## src/rtl/ecap5_dwbuart_pkg.sv

```systemverilog
// ----------------------------------------------------------------------------
// ecap5_dwbuart_pkg
//   Types and helpers shared by the UART transmit and receive paths.
//   - uart_state_t : frame sequencing states
//   - parity_t     : cr_p encodings (00/11 none, 01 even, 10 odd)
//   - DIV_W        : width of the bit-period divider
//   - parity_enabled() / reload_value() : decode helpers
// ----------------------------------------------------------------------------
package ecap5_dwbuart_pkg;

    localparam int unsigned DIV_W = 16;

    typedef enum logic [2:0] {
        IDLE   = 3'd0,
        START  = 3'd1,
        DATA   = 3'd2,
        PARITY = 3'd3,
        STOP1  = 3'd4,
        STOP2  = 3'd5
    } uart_state_t;

    typedef enum logic [1:0] {
        PARITY_NONE     = 2'b00,
        PARITY_EVEN     = 2'b01,
        PARITY_ODD      = 2'b10,
        PARITY_NONE_ALT = 2'b11
    } parity_t;

    function automatic logic parity_enabled(input parity_t p);
        return (p == PARITY_EVEN) || (p == PARITY_ODD);
    endfunction

    // A divider of 0 or 1 both mean a one-cycle bit, so the down-counter
    // reloads with max(div,1)-1 and the bit ends when it reaches zero.
    function automatic logic [DIV_W-1:0] reload_value(input logic [DIV_W-1:0] div);
        return (div <= 16'd1) ? '0 : div - 16'd1;
    endfunction

endpackage

```

## src/rtl/tx_frontend_if.sv

```systemverilog
// ----------------------------------------------------------------------------
// tx_frontend_if
//   Byte-input handshake of the UART transmitter.
//   data_i        : byte to send (LSB first)
//   input_valid_i : data_i valid (driven by the producer)
//   input_ready_o : transmitter can accept a byte (driven by tx_frontend)
//   master = producer side, slave = tx_frontend side.
// ----------------------------------------------------------------------------
interface tx_frontend_if;
    logic [7:0] data_i;
    logic       input_valid_i;
    logic       input_ready_o;

    modport master (output data_i, output input_valid_i, input  input_ready_o);
    modport slave  (input  data_i, input  input_valid_i, output input_ready_o);
endinterface

```

## src/rtl/tx_frontend_baud_gen.sv

```systemverilog
// ----------------------------------------------------------------------------
// baud_gen
//   Bit-period timer: 16-bit down-counter reloaded with max(div,1)-1 on load.
//   clk_i : clock           rst_i : async reset, active-low
//   load  : reload at a bit boundary (or frame start)
//   div   : bit period in clk_i cycles
//   tick  : counter at zero -- the current bit ends on this cycle's edge
// ----------------------------------------------------------------------------
module baud_gen
    import ecap5_dwbuart_pkg::*;
(
    input  logic             clk_i,
    input  logic             rst_i,
    input  logic             load,
    input  logic [DIV_W-1:0] div,
    output logic             tick
);

    logic [DIV_W-1:0] cnt_q;

    // NOTE: sequential state uses non-blocking assignments so every flop
    // samples pre-edge values, independent of process evaluation order.
    always_ff @(posedge clk_i or negedge rst_i) begin
        if (!rst_i) begin
            cnt_q <= '0;
        end else if (load) begin
            cnt_q <= reload_value(div);
        end else if (cnt_q != '0) begin
            cnt_q <= cnt_q - 1'b1;
        end
    end

    assign tick = (cnt_q == '0);

endmodule

```

## src/rtl/tx_frontend.sv

```systemverilog
// ----------------------------------------------------------------------------
// tx_frontend
//   UART transmitter: serialises one byte per handshake as
//   START, 7/8 DATA bits (LSB first), optional PARITY, one or two STOP bits.
//   clk_i        : clock                 rst_i     : async reset, active-low
//   cr_clk_div_i : bit period (0,1 -> 1) cr_ds_i   : 0 = 8 bits, 1 = 7 bits
//   cr_p_i       : parity (parity_t)     cr_s_i    : 0 = 1 stop, 1 = 2 stop
//   in_if        : data_i / input_valid_i / input_ready_o handshake
//   uart_tx_o    : registered serial line, idle high
// ----------------------------------------------------------------------------
module tx_frontend
    import ecap5_dwbuart_pkg::*;
(
    input  logic             clk_i,
    input  logic             rst_i,
    input  logic [DIV_W-1:0] cr_clk_div_i,
    input  logic             cr_ds_i,
    input  logic [1:0]       cr_p_i,
    input  logic             cr_s_i,
    tx_frontend_if.slave     in_if,
    output logic             uart_tx_o
);

    uart_state_t      state_q, state_d;
    logic [7:0]       shift_q, shift_d;
    logic [2:0]       bit_cnt_q, bit_cnt_d;
    logic             tx_d;

    // Frame configuration captured at acceptance.
    logic [DIV_W-1:0] div_q;
    logic             ds_q;
    parity_t          p_q;
    logic             s_q;
    logic             par_q;

    logic             accept;
    logic             load;
    logic             tick;
    logic [DIV_W-1:0] div_sel;
    logic [7:0]       data_masked;

    assign in_if.input_ready_o = (state_q == IDLE);
    assign accept              = (state_q == IDLE) && in_if.input_valid_i;

    // The first bit period must use the live divider because div_q only
    // captures it on the accepting edge.
    assign div_sel     = (state_q == IDLE) ? cr_clk_div_i : div_q;
    assign data_masked = cr_ds_i ? {1'b0, in_if.data_i[6:0]} : in_if.data_i;

    baud_gen u_baud_gen (
        .clk_i (clk_i),
        .rst_i (rst_i),
        .load  (load),
        .div   (div_sel),
        .tick  (tick)
    );

    always_ff @(posedge clk_i or negedge rst_i) begin
        if (!rst_i) begin
            state_q   <= IDLE;
            shift_q   <= '0;
            bit_cnt_q <= '0;
            uart_tx_o <= 1'b1;
            div_q     <= '0;
            ds_q      <= 1'b0;
            p_q       <= PARITY_NONE;
            s_q       <= 1'b0;
            par_q     <= 1'b0;
        end else begin
            state_q   <= state_d;
            shift_q   <= shift_d;
            bit_cnt_q <= bit_cnt_d;
            uart_tx_o <= tx_d;
            if (accept) begin
                div_q <= cr_clk_div_i;
                ds_q  <= cr_ds_i;
                p_q   <= parity_t'(cr_p_i);
                s_q   <= cr_s_i;
                par_q <= (^data_masked) ^ (cr_p_i == PARITY_ODD);
            end
        end
    end

    // NOTE: every signal assigned here gets a default first, so no path can
    // leave one unassigned and infer a latch.
    always_comb begin
        state_d   = state_q;
        shift_d   = shift_q;
        bit_cnt_d = bit_cnt_q;
        load      = 1'b0;

        case (state_q)
            IDLE: begin
                if (in_if.input_valid_i) begin
                    state_d   = START;
                    shift_d   = in_if.data_i;
                    bit_cnt_d = '0;
                    load      = 1'b1;
                end
            end
            START: begin
                if (tick) begin
                    state_d = DATA;
                    load    = 1'b1;
                end
            end
            DATA: begin
                if (tick) begin
                    load = 1'b1;
                    if (bit_cnt_q == (ds_q ? 3'd6 : 3'd7)) begin
                        state_d = parity_enabled(p_q) ? PARITY : STOP1;
                    end else begin
                        bit_cnt_d = bit_cnt_q + 3'd1;
                        shift_d   = {1'b0, shift_q[7:1]};
                    end
                end
            end
            PARITY: begin
                if (tick) begin
                    state_d = STOP1;
                    load    = 1'b1;
                end
            end
            STOP1: begin
                if (tick) begin
                    state_d = s_q ? STOP2 : IDLE;
                    load    = s_q;
                end
            end
            STOP2: begin
                if (tick) begin
                    state_d = IDLE;
                end
            end
            default: state_d = IDLE;
        endcase

        // The line is registered: it shows the level of the state entered.
        case (state_d)
            START:   tx_d = 1'b0;
            DATA:    tx_d = shift_d[0];
            PARITY:  tx_d = par_q;
            default: tx_d = 1'b1;
        endcase
    end

endmodule

```

## src/flat_wrapper.sv

```systemverilog
// flat-port wrapper written by rule: the top's interface ports become plain ports
module tx_frontend_flat import ecap5_dwbuart_pkg::*;
  (clk_i, rst_i, cr_clk_div_i, cr_ds_i, cr_p_i, cr_s_i, uart_tx_o, in_if_data_i, in_if_input_valid_i, in_if_input_ready_o);
  tx_frontend_if in_if_i ();
  input  logic clk_i;
  input  logic rst_i;
  input  logic [DIV_W-1:0] cr_clk_div_i;
  input  logic cr_ds_i;
  input  logic [1:0] cr_p_i;
  input  logic cr_s_i;
  output logic uart_tx_o;
  input wire logic [$bits(in_if_i.data_i)-1:0] in_if_data_i;
  input wire logic [$bits(in_if_i.input_valid_i)-1:0] in_if_input_valid_i;
  output wire logic [$bits(in_if_i.input_ready_o)-1:0] in_if_input_ready_o;
  assign in_if_i.data_i = in_if_data_i;
  assign in_if_i.input_valid_i = in_if_input_valid_i;
  assign in_if_input_ready_o = in_if_i.input_ready_o;
  tx_frontend u_core (.clk_i(clk_i), .rst_i(rst_i), .cr_clk_div_i(cr_clk_div_i), .cr_ds_i(cr_ds_i), .cr_p_i(cr_p_i), .cr_s_i(cr_s_i), .in_if(in_if_i), .uart_tx_o(uart_tx_o));
endmodule
```

## config.mk

```make
export PLATFORM = asap7
export DESIGN_NAME = tx_frontend_flat
export DESIGN_NICKNAME = d
export VERILOG_FILES = /design/src/rtl/ecap5_dwbuart_pkg.sv /design/src/rtl/tx_frontend_if.sv /design/src/rtl/tx_frontend_baud_gen.sv /design/src/rtl/tx_frontend.sv /design/src/flat_wrapper.sv
export SDC_FILE = /design/constraint.sdc
export NUM_CORES = 1
export LEC_CHECK = 0
export ABC_AREA = 1
export BUFFER_PORTS_ARGS = -buffer_cell BUFx4_ASAP7_75t_R
export CORE_MARGIN = 1
export CORE_UTILIZATION = 61
export CORNER = WC
export DETAILED_ROUTE_END_ITERATION = 16
export GPL_ROUTABILITY_DRIVEN = 0
export PLACE_DENSITY = 0.93
export SLEW_MARGIN = 20
export SYNTH_ARGS = -nofsm -noshare
export SYNTH_HDL_FRONTEND = slang
export SYNTH_SLANG_ARGS = --single-unit
```

## constraint.sdc

```tcl
# times in ps, capacitances in fF
create_clock -name clk_i -period 630 [get_ports clk_i]
set_input_delay 63 -clock clk_i [delete_from_list [all_inputs] [get_ports clk_i]]
set_output_delay 63 -clock clk_i [all_outputs]
set_load 1 [all_outputs]
```

; Word-level counts from Yosys, hierarchy flattened
; Index checks and enable logic that the tools add are counted.
[classes]
n_addsub = 3
n_lt_le_gt_ge = 1
n_eq_ne = 15
muxes = 29
bitwise = 1
n_reduce_logical = 10
[ops]
columns = cell, n
row1 = 16-bit 2-to-1 mux, 4
row2 = 3-bit 2-to-1 mux, 12
row3 = 8-bit 2-to-1 mux, 4
row4 = "16-bit by 1-bit subtractor with 16-bit output, second input constant", 2
row5 = 3-bit one-hot mux with 6 select lines, 1
row6 = "16-bit by 1-bit less-or-equal comparator with 1-bit output, second input constant", 1
row7 = 16-bit zero test, 1
row8 = 8-bit one-hot mux with 2 select lines, 1
row9 = 16-bit nonzero test, 1
row10 = "3-bit by 2-bit equality test with 1-bit output, second input constant", 4
row11 = 8-bit parity, 1
row12 = "3-bit by 1-bit equality test with 1-bit output, second input constant", 2
row13 = "3-bit equality test, second input constant", 2
row14 = 1-bit one-hot mux with 3 select lines, 2
row15 = 3-bit one-hot mux with 2 select lines, 1
row16 = "2-bit equality test, second input constant", 2
row17 = 1-bit 2-to-1 mux, 4
row18 = "2-bit inequality test, second input constant", 2
row19 = 4-bit AND reduction, 1
row20 = 2-bit nonzero test, 2
row21 = "3-bit by 1-bit adder with 3-bit output, second input constant", 1
row22 = 3-bit equality test, 1
row23 = 3-bit zero test, 1
row24 = 3-bit OR reduction, 1
row25 = 5 further kinds, 5
[word_totals]
reg_bits = 52
word_cells = 70

; Longest topological paths before layout
; Gate-level depths: netlist of the first run.
[depth]
ltp_word = 8
ltp_mapped = 12
mapped_depth_nobuf = 11

; Cells and area by module
; From an unflattened synthesis of the first run, not the netlist that was laid out.
[unflattened]
hier_cells = 416
area_unflattened_um2 = 54.544
[by_module_without_submodules]
columns = module, instances, cells_per_inst, area_per_inst_um2, seq_area_each_um2
row1 = tx_frontend, 1, 219, 30.749, 13.647
row2 = baud_gen, 1, 197, 23.795, 6.065

; Worst setup path before layout of the first run
; No wires, ideal clock.
[synth_timing]
path_type = register -> register
from = register u_core.state_q[2]
to = register u_core.u_baud_gen.cnt_q[10]
setup_time_ps = 37.9
arrival_time_ps = 497.1
slack_ps = 94.9
stages_incl_launch_ff = 10
n_path_buf = 2
period_less_slack_ps = 535.1
path_cell_list = DFFASRHQNx1 -> INVx2 -> BUFx3 -> AND3x1 -> AO21x1 -> NOR2x2 -> AOI21x1 -> BUFx6f -> OAI21x1 -> AOI21x1
[synth_between]
elab_chain_cells = 5
[synth_lines]
columns = item, line
row1 = start: declaration, tx_frontend.sv:24  ; uart_state_t state_q, state_d;
row2 = start signal: assignment, tx_frontend.sv:70  ; state_q <= state_d;
row3 = 3-bit zero test, "tx_frontend.sv:47, tx_frontend.sv:92"
row4 = 16-bit 2-to-1 mux, tx_frontend.sv:47  ; assign div_sel = (state_q == IDLE) ? cr_clk_div_i : div_q;
row5 = 16-bit by 1-bit subtractor with 16-bit output / 16-bit by 1-bit less-or-equal comparator with 1-bit output (equally long branches), ecap5_dwbuart_pkg.sv:36  ; return (div <= 16'd1) ? '0 : div - 16'd1;
row6 = 16-bit 2-to-1 mux, ecap5_dwbuart_pkg.sv:36
row7 = 16-bit 2-to-1 mux, tx_frontend_baud_gen.sv:26  ; end else if (load) begin
row8 = end signal: assignment, tx_frontend_baud_gen.sv:27  ; cnt_q <= reload_value(div);
row9 = end signal: assignment, tx_frontend_baud_gen.sv:29  ; cnt_q <= cnt_q - 1'b1;
row10 = end: declaration, tx_frontend_baud_gen.sv:19  ; logic [DIV_W-1:0] cnt_q;
; Parallel ways exist; a longest one is shown, timed or not.
; A chain may end at the register's enable or synchronous reset.

; Worst setup path after layout of the first run
[layout_timing]
from = register u_core.state_q[1]
to = register u_core.u_baud_gen.cnt_q[8]
; Same word-level chain as after synthesis.

==> out/metrics.yaml, run 1 <==
pwr:
  p_per_area_nw_per_um2: 2900
  leakagePower_nw: 575
  ir_worst_vdd_v: 0.00106
setup_path:
  max_stage_delay_ps: 134
  startpoint_type: "flip-flop"
  crit_type: "flip-flop to flip-flop"
  required_ps: 682
  crit_family: "simple AND/OR/NAND/NOR gates"
  end_kind: "flip-flop"
  cp_num_buf_inv: 1
  path_cells: "AND2x4 > NAND2x2 > OAI21x1 > AND2x2 > AND2x2 > AND3x1 > AOI21x1 > BUFx3 > OAI21x1 > AOI21x1"
  cp_data_arrival_time_ps: 650
  slowest_stage: "DFFASRHQNx1"
  crit_fanout: 19
cts:
  cts_buffers: 5
  cts.clk_slew.worst_paths_ps: 67
  cts_max_path_buffers: 2
  cts_tree: "done"
  cts-resized-gates: 0
  cts_max_level: 2
  clock_latency_ps: 85
  hold_buffers: 0
  cts.sinks: 52
  post-cts-setup-buffers: 0
  root_buffer: "BUFx2"
sta:
  drv_slew: 0
  fmax_mhz: 1670
  hold_viol: 0
  setup_viol: 0
  fin_crit_sh_pct: 94.8
  setup_tns_ps: 0
  slew_headroom_pct: 36.4
  rsz0062_at_grt: "no"
  hold_slack_ps: 7.78
  fin_crit_ps: 597
  fin_worst_skew_ps: 9.41
  tightest_slew_ps: 203
outcome:
  outcome: "finished clean"
drt:
  wl_m3_um: 453
  wl_per_cell_um: 1.58
  num_vias: 3697
  detail_route.first_pass.iterations: 4
  m4_wirelength_um: 98
  drt_iter0_markers: 79
  drc_errors: 0
  wirelength_m2_um: 313
  antenna_left: 0
  routed_via_density: 6.57
  drt-total-wl_um: 892
finish:
  fillers: 388
  drive_above_1_share_pct: 20.6
  n_antenna_cell: 0
  design_area_um2: 61.4
  multi_input_area_um2: 30.5
  nets: 526
  register_area_um2: 19.7
  area_delta_synth_final_pct: 12.9
floorplan:
  die_area_um2: 131
  die_h_um: 11.4
  start_util_pct: 63.1
  row_count: 34
  die_w_um: 11.4
  io_pins: 33
  core_area_um2: 86.3
synth:
  synth-seq-cells: 52
  yosys_warnings: 1
  netlist_instances: 413
  syn_avg_cell_area_um2: 0.132
  ys.flop_type: "DFFASRHQNx1"
  ys_seq_area_share_pct: 36.2
  synth_cell_type_count: 33
  synthesis.area_um2: 54.4
  async_reset_ff_share_pct: 100
global_route:
  grt_start_max_net_pins: 53
  grt_usage_pct: 8.59
  grt_pass1_vias: 3428
  grt_overflow: 0
  grt_pass1_wl_um: 1540
placed_design:
  postPlaceCellArea_um2: 60.7
  io_buffers: 32
  hpwl_um: 715
hold_path:
  min_path_type: "input pin to flip-flop"
run:
  drv_cap: 0
placed cells by master, fill, tap and decap left out:
cell type,Yosys,final
AND2x2,19,19
AND2x4,3,3
AND3x1,12,12
AND4x1,3,3
AO21x1,43,43
AO221x1,6,6
AO32x1,1,1
AOI21x1,23,23
BUFx10,0,1
BUFx2,7,10
BUFx3,1,2
BUFx4,0,32
DFFASRHQNx1,52,52
INVx1,57,57
INVx2,1,1
NAND2x1,30,30
NAND2x2,5,5
NAND3x1,6,6
NAND3x2,1,1
NOR2x1,54,54
NOR2x2,3,3
NOR3x1,4,4
NOR3x2,1,1
OA21x2,9,9
OAI21x1,43,43
OAI22x1,1,1
OR2x2,1,1
OR3x1,5,5
OR4x1,1,1
TIEHIx1,1,52
XNOR2x2,3,3
XOR2x2,11,11
area by class of cell:
cell class | instances | share of cell area, %
inverter | 58 | 4.15
tap | 68 | 3.23
sequential | 52 | 32.1
tie | 52 | 3.70
timing repair buffer | 38 | 6.07
multi-input combinational | 288 | 49.7
clock buffer | 7 | 1.04
power by group:
| group | total [mW] | internal [mW] | leakage, nW | switching (mW) |
|---|---|---|---|---|
| clock network | 0.0348 | 0.0128 | 9.90 | 0.0220 |
| logic | 0.0554 | 0.0286 | 436 | 0.0263 |
| registers | 0.0882 | 0.0776 | 129 | 0.0104 |
| total | 0.178 | 0.119 | 575 | 0.0587 |
kinds of logic after synthesis:
group / Yosys count / synth area share (%)
XOR/XNOR: 14 / 4.13
flip-flops: 52 / 36.2
buffers and inverters: 72 / 7.56
AO/OA/AOI/OAI: 126 / 24.8
AND/OR/NAND/NOR: 148 / 27.2
other: 1 / 0.0804
sequential cells by signal (all words and copies together), names as in the netlist:
name and count:
u_core.ds_q 1, u_core.s_q 1, u_core.u_baud_gen.cnt_q 16, u_core.bit_cnt_q 3, u_core.div_q 16, u_core.p_q 2
u_core.state_q 3, u_core.shift_q 8, u_core.uart_tx_o 1, u_core.par_q 1
path summary, 6_finish.rpt:
| kind | end | from | cells after the start | slack, ps |
|---|---|---|---|---|
| min in group asynchronous | u_core.shift_q[5]$_DFFE_PN0P_ | rst_i | 2 | 22 |
| hold / removal | u_core.p_q[1]$_DFFE_PN0P_ | cr_p_i[1] | 2 | 8 |
| setup reg to reg | u_core.u_baud_gen.cnt_q[8]$_DFFE_PN0P_ | u_core.state_q[1]$_DFF_PN0_ | 10 | 33 |
| hold reg to reg | u_core.par_q$_DFFE_PN0P_ | u_core.par_q$_DFFE_PN0P_ | 2 | 107 |
| setup / recovery | u_core.u_baud_gen.cnt_q[8]$_DFFE_PN0P_ | u_core.state_q[1]$_DFF_PN0_ | 10 | 33 |
| max in group asynchronous | u_core.uart_tx_o$_DFF_PN1_ | rst_i | 2 | 505 |
synthesized netlist by cell type (3+ instances only):
master / n / area share [%]
AND3x1: 12 / 1.9
AO21x1: 43 / 6.9
AND2x2: 19 / 3.1
BUFx6f: 4 / 1.1
NOR3x1: 4 / 1.2
OA21x2: 9 / 1.7
AND2x4: 3 / 0.80
OAI21x1: 43 / 9.2
NAND3x1: 6 / 1.8
NAND2x1: 30 / 4.8
NOR2x2: 3 / 0.80
XNOR2x2: 3 / 0.88
AND4x1: 3 / 0.56
DFFASRHQNx1: 52 / 36
INVx1: 57 / 4.6
XOR2x2: 11 / 3.2
NOR2x1: 54 / 8.7
BUFx2: 7 / 0.94
OR3x1: 5 / 0.80
AOI21x1: 23 / 4.9
AO221x1: 6 / 1.6
NAND2x2: 5 / 1.3
metal layers:
layer / share of wire (%) / GRT usage, %
M5: 3.0 / 2.11
M7: 0 / 0
M4: 11 / 2.01
M3: 51 / 17.5
M2: 35 / 20.2
M6: 0 / 0
metrics by stage:
step                      worst slack [ps]  power [mW]  utilization [%]  instances
after global routing                  12.6       0.185             71.2        563
after detailed placement              48.7       0.145             70.4        555
after floorplan                       94.9       0.134                -        464
after CTS                             35.1       0.179             71.1        562
after global placement                60.5       0.143             70.4        555
final                                 32.6       0.178             71.2        563
(Power assumes the default switching activity.)
==> inputs of run 2 (changes only) <==
--- a/config.mk
+++ b/config.mk
@@ -6,7 +6,7 @@
 export NUM_CORES = 1
 export LEC_CHECK = 0
 export ABC_AREA = 1
-export BUFFER_PORTS_ARGS = -buffer_cell BUFx4_ASAP7_75t_R
+export BUFFER_PORTS_ARGS = -buffer_cell BUFx2_ASAP7_75t_R
 export CORE_MARGIN = 1
 export CORE_UTILIZATION = 61
 export CORNER = WC
==> run 2 against run 1 <==
  * Utilization rose by 1.4 points
  * Register-to-register slack got worse by 5 ps
  * Hold slack worse by 0.50 ps
  * Critical path depth stayed put
  * Critical path type unchanged
==> out/metrics.yaml, run 2 (same netlist as run 1, synthesis figures left out) <==
setup_path:
  end_kind: "flip-flop"
  cp_num_buf_inv: 1  # unchanged
  crit_type: "flip-flop to flip-flop"
  required_ps: 683  # about the same
  max_stage_delay_ps: 134  # about the same
  cp_data_arrival_time_ps: 656  # +6 ps
  path_cells: "AND2x4 > NAND2x2 > OAI21x1 > AND2x2 > AND2x2 > AND3x1 > AOI21x1 > BUFx3 > OAI21x1 > AOI21x1"
  crit_family: "simple AND/OR/NAND/NOR gates"
  crit_fanout: 19  # unchanged
  startpoint_type: "flip-flop"
  slowest_stage: "DFFASRHQNx1"
finish:
  nets: 552  # +4.9%
  drive_above_1_share_pct: 24.6  # +4.0 points
  final_common_cell: "BUFx2"
  largestRegisters: "u_core.div_q: 16 flops, u_core.u_baud_gen.cnt_q: 16 flops, u_core.shift_q: 8 flops"
  final_util_pct: 72.7  # +1.4 points
  final_cell_mix: "BUFx2, INVx1, NOR2x1"
  n_antenna_cell: 0  # unchanged
  area_delta_synth_final_pct: 15.2
  fillers: 364  # -6.2%
cts:
  cts_tree: "done"
  cts_max_path_buffers: 2  # unchanged
  clock_latency_ps: 87  # +2 ps
  cts.clk_slew.worst_paths_ps: 67  # about the same
  cts_buffers: 5  # unchanged
  cts.sinks: 52  # unchanged
  cts_max_level: 2  # unchanged
  root_buffer: "BUFx2"
  cts-resized-gates: 0  # unchanged
sta:
  tightest_slew_ps: 186  # -17.5 ps
  setup_viol: 0  # unchanged
  hold_viol: 0  # unchanged
  slew_headroom_pct: 41.9  # +5.5 points
  drv_slew: 0  # unchanged
  setup_tns_ps: 0  # unchanged
  fin_worst_skew_ps: 10.7  # +1.30 ps
  fmax_mhz: 1660  # -0.91%
  fin_crit_ps: 603  # +5.46 ps
  fin_crit_sh_pct: 95.7  # +0.87 points
  hold_slack_ps: 7.28  # -0.500 ps
  rsz0062_at_grt: "no"
floorplan:
  io_pins: 33  # unchanged
  die_w_um: 11.4  # unchanged
  die_area_um2: 131  # unchanged
  start_util_pct: 63.1  # unchanged
  die_h_um: 11.4  # unchanged
  row_count: 34  # unchanged
  core_area_um2: 86.3  # unchanged
drt:
  antenna_left: 0  # unchanged
  num_vias: 3897  # +5.4%
  drt_iter0_markers: 120  # +52%
  detail_route.first_pass.iterations: 4  # unchanged
  wl_m3_um: 517  # +14%
  drc_errors: 0  # unchanged
  m4_wirelength_um: 105  # +7.1%
  wirelength_m2_um: 319  # +1.9%
  drt-total-wl_um: 968  # +8.5%
  wl_per_cell_um: 1.64  # +3.7%
  routed_via_density: 6.62  # +0.76%
pwr:
  leakagePower_nw: 592  # +2.8%
  finalPower_uw: 181  # +1.6%
  p_per_area_nw_per_um2: 2890  # -0.35%
  ir_worst_vdd_v: 0.00127  # +19%
global_route:
  grt_overflow: 0  # unchanged
  grt_usage_pct: 8.87  # +0.28 points
  grt_pass1_wl_um: 1600  # +3.6%
  grt_start_max_net_pins: 42  # -21%
  grt_pass1_vias: 3633  # +6.0%
outcome:
  outcome: "finished clean"
placed_design:
  hpwl_um: 726  # +1.5%
  io_buffers: 32  # unchanged
run:
  drv_cap: 0  # unchanged
hold_path:
  min_path_type: "input pin to flip-flop"
[run 2: worst paths after layout]
path / from / end / slack [ps] / cells after the start
min in group asynchronous: rst_i / u_core.shift_q[3]$_DFFE_PN0P_ / 17 / 2
max reg2reg: u_core.state_q[1]$_DFF_PN0_ / u_core.u_baud_gen.cnt_q[8]$_DFFE_PN0P_ / 27 / 10
max in group asynchronous: rst_i / u_core.div_q[11]$_DFFE_PN0P_ / 437 / 3
max: u_core.state_q[1]$_DFF_PN0_ / u_core.u_baud_gen.cnt_q[8]$_DFFE_PN0P_ / 27 / 10
min reg2reg: u_core.par_q$_DFFE_PN0P_ / u_core.par_q$_DFFE_PN0P_ / 109 / 2
min: in_if_data_i[6] / u_core.shift_q[6]$_DFFE_PN0P_ / 7 / 2
[run 2: final cells by class]
type,instances,area [µm²],share of cell area (%)
inverter,58,2.55,4.07
timing repair buffer,64,4.88,7.79
sequential,52,19.7,31.5
multi-input combinational,288,30.5,48.7
tie,52,2.27,3.63
clock buffer,7,0.714,1.14
tap,68,1.98,3.16
[run 2: metal layers]
layer  GRT usage (%)  up-vias  share of wire [%]
M1                 -     1504                  -
M2              19.6     2097                 33
M3              19.1      268                 53
M4              2.07       28                 11
M5              2.27        0                2.8
M6                 0        0                  0
M7                 0        -                  0
[run 2: stage by stage]
step	setup WS, ps	cell area [µm²]	std cells
5_1_grt	7.46	62.7	589
6_report	27.2	62.7	589
3_3_place_gp	60.2	59.9	557
2_1_floorplan	94.9	56.6	464
4_1_cts	34.2	62.0	583
3_5_place_dp	46.7	59.9	557
[run 2: repair_timing]
| action | 4_1_cts | 5_1_grt |
|---|---|---|
| hold endpoints to repair | 26 | 4 |
| hold buffers | 19 | 4 |
| setup buffers | 0 | 0 |
[run 2: power breakdown]
part	total [mW]	internal, mW	leakage, nW	switching [mW]
sequential	0.0881	0.0776	129	0.0104
clock	0.0372	0.0148	11.3	0.0225
combinational	0.0559	0.0286	451	0.0269
